**src/rtl/spi_slave_if.sv**
```systemverilog
// spi_slave_if: SPI slave front-end that turns 10-bit MOSI frames into RAM command words
// and shifts RAM read data back out on MISO.
module spi_slave_if #(
  parameter int DATA_W = 8,
  parameter int CNT_W  = 4
) (
  input  logic              clk,
  input  logic              rst_n,
  input  logic              SS_n,
  input  logic              MOSI,
  output logic              MISO,
  output logic [DATA_W+1:0] rx_data,
  output logic              rx_valid,
  input  logic [DATA_W-1:0] tx_data,
  input  logic              tx_valid
);
  typedef enum logic [2:0] {IDLE, CHK_CMD, WRITE, READ_ADD, READ_DATA} state_t;
  localparam logic [CNT_W-1:0] LAST = CNT_W'(DATA_W + 1);
  localparam logic [CNT_W-1:0] FULL = CNT_W'(DATA_W + 2);
  localparam logic [CNT_W-1:0] TXN  = CNT_W'(DATA_W);
  state_t              state_q;
  logic [CNT_W-1:0]    cnt_q, tx_cnt_q;
  logic [DATA_W:0]     rx_sr_q;
  logic [DATA_W-1:0]   tx_sr_q;
  logic [DATA_W+1:0]   rx_data_q;
  logic                rx_valid_q, miso_q, rd_addr_done_q, tx_act_q, tx_done_q;
  assign MISO     = miso_q;
  assign rx_data  = rx_data_q;
  assign rx_valid = rx_valid_q;
  always_ff @(posedge clk or negedge rst_n) begin
    if (!rst_n) begin
      state_q        <= IDLE;
      cnt_q          <= '0;
      tx_cnt_q       <= '0;
      rx_sr_q        <= '0;
      tx_sr_q        <= '0;
      rx_data_q      <= '0;
      rx_valid_q     <= 1'b0;
      miso_q         <= 1'b0;
      rd_addr_done_q <= 1'b0;
      tx_act_q       <= 1'b0;
      tx_done_q      <= 1'b0;
    end else begin
      rx_valid_q <= 1'b0;
      if (SS_n) begin
        state_q   <= IDLE;
        cnt_q     <= '0;
        tx_cnt_q  <= '0;
        miso_q    <= 1'b0;
        tx_act_q  <= 1'b0;
        tx_done_q <= 1'b0;
      end else begin
        case (state_q)
          IDLE: state_q <= CHK_CMD;
          CHK_CMD: begin
            rx_sr_q <= {rx_sr_q[DATA_W-1:0], MOSI};
            cnt_q   <= CNT_W'(1);
            state_q <= !MOSI ? WRITE : rd_addr_done_q ? READ_DATA : READ_ADD;
          end
          default: begin
            if (cnt_q < FULL) begin
              rx_sr_q <= {rx_sr_q[DATA_W-1:0], MOSI};
              cnt_q   <= cnt_q + CNT_W'(1);
              if (cnt_q == LAST) begin
                rx_data_q  <= {rx_sr_q, MOSI};
                rx_valid_q <= 1'b1;
                if (state_q == READ_ADD) rd_addr_done_q <= 1'b1;
                else if (state_q == READ_DATA) rd_addr_done_q <= 1'b0;
              end
            end else if (state_q == READ_DATA) begin
              // tx_done_q keeps later tx_valid pulses in this frame from restarting the shift-out
              if (tx_act_q) begin
                if (tx_cnt_q == TXN) begin
                  miso_q    <= 1'b0;
                  tx_act_q  <= 1'b0;
                  tx_done_q <= 1'b1;
                end else begin
                  miso_q   <= tx_sr_q[DATA_W-2];
                  tx_sr_q  <= tx_sr_q << 1;
                  tx_cnt_q <= tx_cnt_q + CNT_W'(1);
                end
              end else if (tx_valid && !tx_done_q) begin
                tx_sr_q  <= tx_data;
                miso_q   <= tx_data[DATA_W-1];
                tx_cnt_q <= CNT_W'(1);
                tx_act_q <= 1'b1;
              end
            end
          end
        endcase
      end
    end
  end
endmodule

```
**config.mk**
```make
export PLATFORM = asap7
export DESIGN_NAME = spi_slave_if
export DESIGN_NICKNAME = d
export VERILOG_FILES = /design/src/rtl/spi_slave_if.sv
export SDC_FILE = /design/constraint.sdc
export NUM_CORES = 1
export LEC_CHECK = 0
export BUFFER_PORTS_ARGS = -buffer_cell BUFx2_ASAP7_75t_R
export CAP_MARGIN = 20
export CORE_ASPECT_RATIO = 1.4
export CORE_MARGIN = 1
export CORE_UTILIZATION = 50
export CORNER = BC
export CTS_CLUSTER_DIAMETER = 25
export DETAILED_ROUTE_END_ITERATION = 10
export GPL_TIMING_DRIVEN = 1
export MAX_ROUTING_LAYER = M5
export PLACE_DENSITY = 0.71
export SYNTH_ARGS = -nofsm -noshare
export SYNTH_HDL_FRONTEND = slang
export SYNTH_SLANG_ARGS = --single-unit
```
**constraint.sdc**
```tcl
# times in ps, capacitances in fF
create_clock -name clk -period 470 [get_ports clk]
set_input_delay 47 -clock clk [delete_from_list [all_inputs] [get_ports clk]]
set_output_delay 47 -clock clk [all_outputs]
set_load 5 [all_outputs]
```
==> flow_summary.toml, run 1 <==
[setup_path]
worstSetupEndpointType = "flop"
worst-path-buf-inv = 0
reg2reg_depth = 4
worst_path_largest_cell_delay_ps = 95
rr_startpoint = "tx_act_q$_DFFE_PN0P_"
r2r_setup_slack_ps = 230
worstPathArrival_ps = 267
crit_chain = "NOR2x1, AO32x1, OR4x1, OAI21x1"
worstSetupPathType = "flop to flop"
crit_path_top_delay_cell = "DFFASRHQNx1"
path_max_fanout = 21
reg2reg_to = "tx_sr_q[0]$_DFFE_PN0P_"
worst_ep_required_time_ps = 497
crit_family = "flip-flops"
cp-start-kind = "flop"

[detailed_routing]
ant_nets = 0
num_vias = 1998
post_drt_via_cell_ratio = 5.81
drc = 0
drt_iter0_markers = 38
dr.pass1.iters = 3
wirelength_um = 470
routedWlPerCell_um = 1.37

[sta]
max_slew_margin = 0.581
finClkSkew_ps = 3.67
setup_tns_ps = 0
fmax_mhz = 4160
fin_crit_ps = 240
hold_viol_final = 0
rsz0062_at_grt = "no"
min_period_over_period = 0.511
drv_slew = 0
worst_pin_slew_ps = 134
setup_viol = 0

[synth]
synth_commonest_cells = "42 x DFFASRHQNx1, 23 x AND2x2, 23 x INVx1"
ys_seq_area_frac = 0.497
ys_warn_count = 1
synth_cells = 213
netlist.area_leader.share = 0.497
synth_top_cell_by_area = "DFFASRHQNx1"
synthDistinctLibCells = 32
synth.cell_area_um2 = 32.0
synthArstFlopShare = 1.00
yosysMostFrequentCell = "DFFASRHQNx1"
postSynthAreaPerCell_um2 = 0.150
ys.flop_type = "DFFASRHQNx1"
ys_ff_latch = 42
netlist_top_cells_area = "DFFASRHQNx1 50%, AOI21x1 7.3%, AND2x2 6.3%"

[die]
start_util = 0.521
core_area_um2 = 61.5
fp-row-count = 34
fp.dieH_um = 11.5
die_x_um = 8.77
io_pins = 25
dieArea_um2 = 101

[cts]
cts_root_buf = "BUFx2"
postCtsSetupBuffers = 0
cts_tree = "built"
cts_hold_buf = 0
cts_buffer_depth = 2
htree_levels = 2
cts_sinks = 42
cts_buffers = 5
clk_latency_ps = 40
clk_pin_slew_worst_paths_ps = 29
ctsResizeCount = 0

[finish]
drive_above_1_share = 0.290
antenna_cells = 0
nets = 288
final_cells = 344
synthToLayoutAreaGrowth_pct = 16.9

[flow_run]
maxCapViolCount = 0

[power]
powerDensity_nw_per_um2 = 7180
ir_drop_mv = 2.30
power_leakage_nw = 18.0

[global_route]
grt_pass1_vias = 1931
grt_max_degree = 43
overflow = 0
grt_pass1_wl_um = 836
grt_use_total = 0.0823

[worst_hold_path]
hold_end = "rx_sr_q[0]$_DFFE_PN0P_"
hold_path_class = "primary input to flop"
whs_path_depth = 2
hp-start = "MOSI"

[place]
gp_congestion = 0.523
hpwl_um = 347
dp.cells = 336
io_buffer_count = 24

[status]
status = "finished clean"
state kept, by name, summed over array words and instances, names as in the netlist:
name / flops
rx_sr_q: 9
MISO: 1
tx_done_q: 1
rx_data: 10
tx_sr_q: 7
tx_act_q: 1
rd_addr_done_q: 1
rx_valid: 1
tx_cnt_q: 4
cnt_q: 4
state_q: 3
per-layer routing:
metal  vias to the layer above  wire [um]  global-route usage
M7                           -          0                   -
M6                           0          0                   -
M5                           0         13              0.0203
M4                          13         26              0.0193
M3                          54        255               0.137
M2                        1133        175               0.129
M1                         798          -                   -
kinds of logic (layout without fill, tap and decap cells):
kind of cell / after synthesis / after routing / synth area share
xor gates and xnor gates: 2 / 2 / 0.0100
and+or+nand+nor: 71 / 71 / 0.204
DFF: 42 / 42 / 0.497
AOI/OAI and AO/OA: 63 / 63 / 0.223
other: 1 / 42 / 0.00136
buffers and inverters: 34 / 56 / 0.0646
placed cells by master, fill, tap and decap left out, types with 2 or more instances in the layout:
cell type	instances
DFFASRHQNx1	42
TIEHIx1	42
BUFx2	29
INVx1	23
AND2x2	23
AOI21x1	20
NOR2x1	16
AO21x1	13
OA21x2	9
NAND2x1	8
OAI21x1	8
OR4x1	5
AND3x1	4
OR2x2	4
AOI211x1	4
OA211x2	4
OR3x1	3
AND4x1	2
AO32x1	2
OR4x2	2
BUFx12	2
through the flow:
stage               utilization  area (um^2)  hold slack [ps]  setup WS [ps]  total power [W]
finish                    0.610         37.5             21.0            230         0.000269
global route              0.610         37.5             18.7            222         0.000278
CTS                       0.610         37.5             20.4            235         0.000270
detailed placement        0.595         36.6             40.3            238         0.000184
global placement          0.595         36.6             40.4            239         0.000183
floorplan                     -         33.8             30.1            289         0.000176
layout make-up:
cell class                      instances  area (um^2)
Fill cell                             356         24.0
Sequential cell                        42         15.9
Multi-Input combinational cell        136         14.0
Tap cell                               68         1.98
Tie cell                               42         1.84
Timing Repair Buffer                   24         1.75
Inverter                               24         1.06
Clock buffer                            7        0.831
Clock inverter                          1       0.0729
power by group:
group / leakage [nW] / switching [W] / internal (W)
combinational: 12.3 / 0.0000213 / 0.0000175
clock: 0.723 / 0.0000447 / 0.0000445
sequential: 4.89 / 0.0000176 / 0.000123
how the worst max path moves through the flow:
stage                               to                  from  cells after the start
4_1_cts         tx_sr_q[0]$_DFFE_PN0P_  tx_act_q$_DFFE_PN0P_                      4
6_report        tx_sr_q[0]$_DFFE_PN0P_  tx_act_q$_DFFE_PN0P_                      4
3_5_place_dp   tx_cnt_q[0]$_DFFE_PN0P_  tx_act_q$_DFFE_PN0P_                      4
2_1_floorplan   tx_sr_q[0]$_DFFE_PN0P_  cnt_q[1]$_DFFE_PN0P_                      5
5_1_grt        tx_cnt_q[0]$_DFFE_PN0P_  tx_act_q$_DFFE_PN0P_                      4
3_3_place_gp   tx_cnt_q[0]$_DFFE_PN0P_  tx_act_q$_DFFE_PN0P_                      4
Note: power is estimated with default switching activity, not from simulation.
==> inputs of run 2 (changes only) <==
==> constraint.sdc (replaced) <==
# times in ps, capacitances in fF
create_clock -name clk -period 240 [get_ports clk]
set_input_delay 24 -clock clk [delete_from_list [all_inputs] [get_ports clk]]
set_output_delay 24 -clock clk [all_outputs]
set_load 5 [all_outputs]
==> flow_summary.toml, run 2 (synthesis results as in run 1) <==
[status]
status = "finished clean"

[cts]
cts_tree = "built"
cts_root_buf = "BUFx2"
cts_buffer_depth = 2
clk_latency_ps = 39
cts_buffers = 5
ctsResizeCount = 0
clk_pin_slew_worst_paths_ps = 28
htree_levels = 2
cts_sinks = 42

[worst_hold_path]
hold_path_class = "primary input to flop"
hold_end = "tx_sr_q[0]$_DFFE_PN0P_"
hp-start = "tx_data[0]"
whs_path_depth = 4

[setup_path]
reg2reg_to = "tx_cnt_q[0]$_DFFE_PN0P_"
cp-start-kind = "flop"
r2r_setup_slack_ps = 33
crit_path_start = "cnt_q[2]$_DFFE_PN0P_"
worstSetupEndpointType = "flop"
worst_ep_required_time_ps = 266
path_max_fanout = 9
worstPathArrival_ps = 233
rr_startpoint = "cnt_q[2]$_DFFE_PN0P_"
reg2reg_depth = 4
worstSetupPathType = "flop to flop"

[global_route]
grt_use_total = 0.0843
grt_busiest_layer = "M3"
overflow = 0
gr-usage-m3 = 0.141
grtUsagem4 = 0.0209
use_m2 = 0.130
grt_pass1_vias = 2009
grt_max_degree = 43
grt_pass1_wl_um = 854

[sta]
fmax_mhz = 4830
worst_pin_slew_ps = 142
max_slew_margin = 0.557
hold_viol_final = 0
min_period_over_period = 0.863
setup_tns_ps = 0
finClkSkew_ps = 3.70
fin_crit_ps = 207
drv_slew = 0
setup_ws_ps = 32.8
rsz0062_at_grt = "no"
setup_viol = 0

[die]
core_area_um2 = 61.5
start_util = 0.521
io_pins = 25
fp.dieH_um = 11.5
dieArea_um2 = 101
die_x_um = 8.77
fp-row-count = 34

[place]
gp_congestion = 0.527
dp_slack_ps = 38.0
hpwl_um = 364
dp.cells = 339
io_buffer_count = 24

[finish]
drive_above_1_share = 0.300
antenna_cells = 0
final_cell_mix = "42 x DFFASRHQNx1, 42 x TIEHIx1, 31 x BUFx2"
nets = 293
synthToLayoutAreaGrowth_pct = 18.0
largest_reg_flops = 10
final_cells = 348
fin_util = 0.615

[detailed_routing]
routedWlPerCell_um = 1.41
ant_nets = 0
drc = 0
num_vias = 2032
post_drt_via_cell_ratio = 5.84
drt_iter0_markers = 68
dr.pass1.iters = 3
wirelength_um = 491

[flow_run]
maxCapViolCount = 0

[power]
power_leakage_nw = 18.4
powerDensity_nw_per_um2 = 13800
ir_drop_mv = 2.89
run 2: changes by cell type in the layout (fill, tap and decap cells not counted):
cell | before | now
BUFx2 | 29 | 31
INVx3 | 1 | 0
BUFx3 | 0 | 3
run 2: report_power, final:
| part | switching [W] | internal [W] |
|---|---|---|
| sequential | 0.0000346 | 0.000242 |
| clock | 0.0000829 | 0.0000846 |
| combinational | 0.0000432 | 0.0000356 |
run 2: critical path: stages, from the launching register on:
cell	delay, ps
DFFASRHQNx1	59
AO21x1	27
OR5x1	61
NOR2x1	23
AO32x1	23
run 2: worst max path at each step:
stage,to,slack (ps),depth (start not counted)
after global routing,tx_cnt_q[0]$_DFFE_PN0P_,29,4
after floorplan,tx_sr_q[0]$_DFFE_PN0P_,59,5
final,tx_cnt_q[0]$_DFFE_PN0P_,33,4
after detailed placement,tx_cnt_q[0]$_DFFE_PN0P_,38,4
after global placement,tx_cnt_q[0]$_DFFE_PN0P_,42,4
after CTS,tx_cnt_q[0]$_DFFE_PN0P_,34,4
run 2: stage by stage:
step / total power (W) / hold WS (ps) / instance area, um^2
after detailed placement: 0.000362 / 40.0 / 36.8
after global routing: 0.000538 / 0.162 / 37.8
after CTS: 0.000525 / 0.781 / 37.8
after floorplan: 0.000345 / 7.10 / 33.8
final: 0.000523 / 1.97 / 37.8
after global placement: 0.000360 / 40.4 / 36.8
run 2: cell type report:
class	instances	area, um^2
tap	68	1.98
inverter	24	1.06
tie	42	1.84
timing repair buffer	29	2.16
multi-input combinational	136	14.0
clock buffer	7	0.831
fill	343	23.7
sequential	42	15.9
run 2: what timing repair did:
item	CTS	global route
hold endpoints to repair	5	0
hold buffers	2	0
setup buffers	0	0
run 2: metal layers:
metal  vias up  wire (um)
M1         807          -
M3          70        264
M7           -          0
M6           0          0
M2        1141        178
M5           0         14
M4          14         35
==> inputs of run 3 (changes only) <==
==> config.mk (replaced) <==
export PLATFORM = asap7
export DESIGN_NAME = spi_slave_if
export DESIGN_NICKNAME = d
export VERILOG_FILES = /design/src/rtl/spi_slave_if.sv
export SDC_FILE = /design/constraint.sdc
export NUM_CORES = 1
export LEC_CHECK = 0
export BUFFER_PORTS_ARGS = -buffer_cell BUFx4_ASAP7_75t_R
export CAP_MARGIN = 20
export CORE_ASPECT_RATIO = 1.4
export CORE_MARGIN = 1
export CORE_UTILIZATION = 40
export CORNER = BC
export CTS_CLUSTER_DIAMETER = 25
export DETAILED_ROUTE_END_ITERATION = 10
export GPL_TIMING_DRIVEN = 1
export MAX_ROUTING_LAYER = M5
export SYNTH_ARGS = -nofsm -noshare
export SYNTH_HDL_FRONTEND = slang
export SYNTH_SLANG_ARGS = --single-unit
export TNS_END_PERCENT = 20
==> flow_summary.toml, run 3 (synthesis results as in run 1) <==
[status]
status = "finished clean"

[die]
dieArea_um2 = 120
die_x_um = 9.56
core_area_um2 = 77.0
fp.dieH_um = 12.6
io_pins = 25
fp-row-count = 38
start_util = 0.416

[cts]
cts_buffer_depth = 2
ctsResizeCount = 0
cts_sinks = 42
clk_pin_slew_worst_paths_ps = 29
cts_buffers = 5
htree_levels = 2
cts_tree = "built"
cts_root_buf = "BUFx2"
clk_latency_ps = 41

[global_route]
grtUsagem4 = 0.0222
grt_max_degree = 43
grt_use_total = 0.0761
gr-usage-m3 = 0.123
overflow = 0
grt_busiest_layer = "M3"
grt_pass1_vias = 2016
grt_pass1_wl_um = 905
use_m2 = 0.120

[setup_path]
cp-start-kind = "flop"
worst_ep_required_time_ps = 271
path_max_fanout = 9
reg2reg_depth = 4
worstSetupPathType = "flop to flop"
worstPathArrival_ps = 236
worstSetupEndpointType = "flop"

[finish]
drive_above_1_share = 0.302
synthToLayoutAreaGrowth_pct = 20.9
final_cell_mix = "42 x DFFASRHQNx1, 42 x TIEHIx1, 24 x BUFx4"
antenna_cells = 0
nets = 293
largest_reg_flops = 10

[place]
dp_slack_ps = 37.5
io_buffer_count = 24
gp_congestion = 0.505
hpwl_um = 397

[sta]
setup_tns_ps = 0
hold_viol_final = 0
rsz0062_at_grt = "no"
worst_pin_slew_ps = 81.0
finClkSkew_ps = 4.25
fin_crit_ps = 205
setup_viol = 0
min_period_over_period = 0.855
setup_ws_ps = 34.8
whs_ps = 4.68
max_slew_margin = 0.747
fmax_mhz = 4870
drv_slew = 0

[detailed_routing]
routedWlPerCell_um = 1.50
drc = 0
drt_iter0_markers = 58
dr.pass1.iters = 2
num_vias = 2056
post_drt_via_cell_ratio = 5.76
ant_nets = 0
wirelength_um = 535

[power]
p_sw_frac = 0.313
powerDensity_nw_per_um2 = 13500
power_leakage_nw = 19.6
pwr-share-seq = 0.525
intPower_w = 0.000360
p_switching_w = 0.000164
ir_drop_mv = 3.29
p_clk_frac = 0.319
power_frac_comb = 0.155

[flow_run]
maxCapViolCount = 0

[worst_hold_path]
hold_path_class = "primary input to async pin"
==> run 3: cell type report <==
cell class              instances  area, um^2
well taps                      76        2.22
fillers                       426        38.3
multi-input cells             136        14.0
clock buffers                   8       0.846
inverters                      24        1.06
flip-flops and latches         42        15.9
repair buffers                 29        2.84
tie cells                      42        1.84
==> run 3: worst max-delay path, stage by stage (launching register included) <==
cell         delay (ps)
DFFASRHQNx1          59
AO21x1               26
OR5x1                61
NOR2x1               23
AO32x1               24
==> run 3: what timing repair did <==
action / 4_1_cts / 5_1_grt
hold endpoints to repair: 43 / 1
hold buffers: 2 / 1
setup buffers: 0 / 0
==> run 3: final timing paths <==
path / start / endpoint / slack [ps]
max in group asynchronous: rst_n / tx_sr_q[2]$_DFFE_PN0P_ / 216
min in group clk: tx_data[0] / tx_sr_q[0]$_DFFE_PN0P_ / 7
hold / removal: rst_n / rx_data[8]$_DFFE_PN0P_ / 5
setup reg to reg: cnt_q[2]$_DFFE_PN0P_ / tx_cnt_q[0]$_DFFE_PN0P_ / 35
setup / recovery: cnt_q[2]$_DFFE_PN0P_ / tx_cnt_q[0]$_DFFE_PN0P_ / 35
hold reg to reg: tx_sr_q[0]$_DFFE_PN0P_ / tx_sr_q[0]$_DFFE_PN0P_ / 41
==> run 3: routing by layer <==
metal	up-vias	routed length, um	share of wire
M7	-	0	0
M6	0	0	0
M5	0	11	0.021
M4	10	31	0.058
M3	62	287	0.54
M2	1176	204	0.38
M1	808	-	-
==> run 3: stage by stage <==
stage / util / total power, W / area, um^2 / cells
2_1_floorplan: - / 0.000345 / 33.8 / 254
3_3_place_gp: 0.489 / 0.000363 / 37.7 / 346
3_5_place_dp: 0.489 / 0.000364 / 37.7 / 346
4_1_cts: 0.502 / 0.000527 / 38.7 / 356
5_1_grt: 0.503 / 0.000543 / 38.7 / 357
6_report: 0.503 / 0.000525 / 38.7 / 357
==> run 3: power groups by stage <==
stage / logic [W] / registers (W) / clock network (W)
global route: 0.0000870 / 0.000278 / 0.000178
global placement: 0.0000801 / 0.000282 / 0
floorplan: 0.0000665 / 0.000278 / 0
detailed placement: 0.0000807 / 0.000283 / 0
CTS: 0.0000816 / 0.000276 / 0.000169
finish: 0.0000815 / 0.000276 / 0.000167
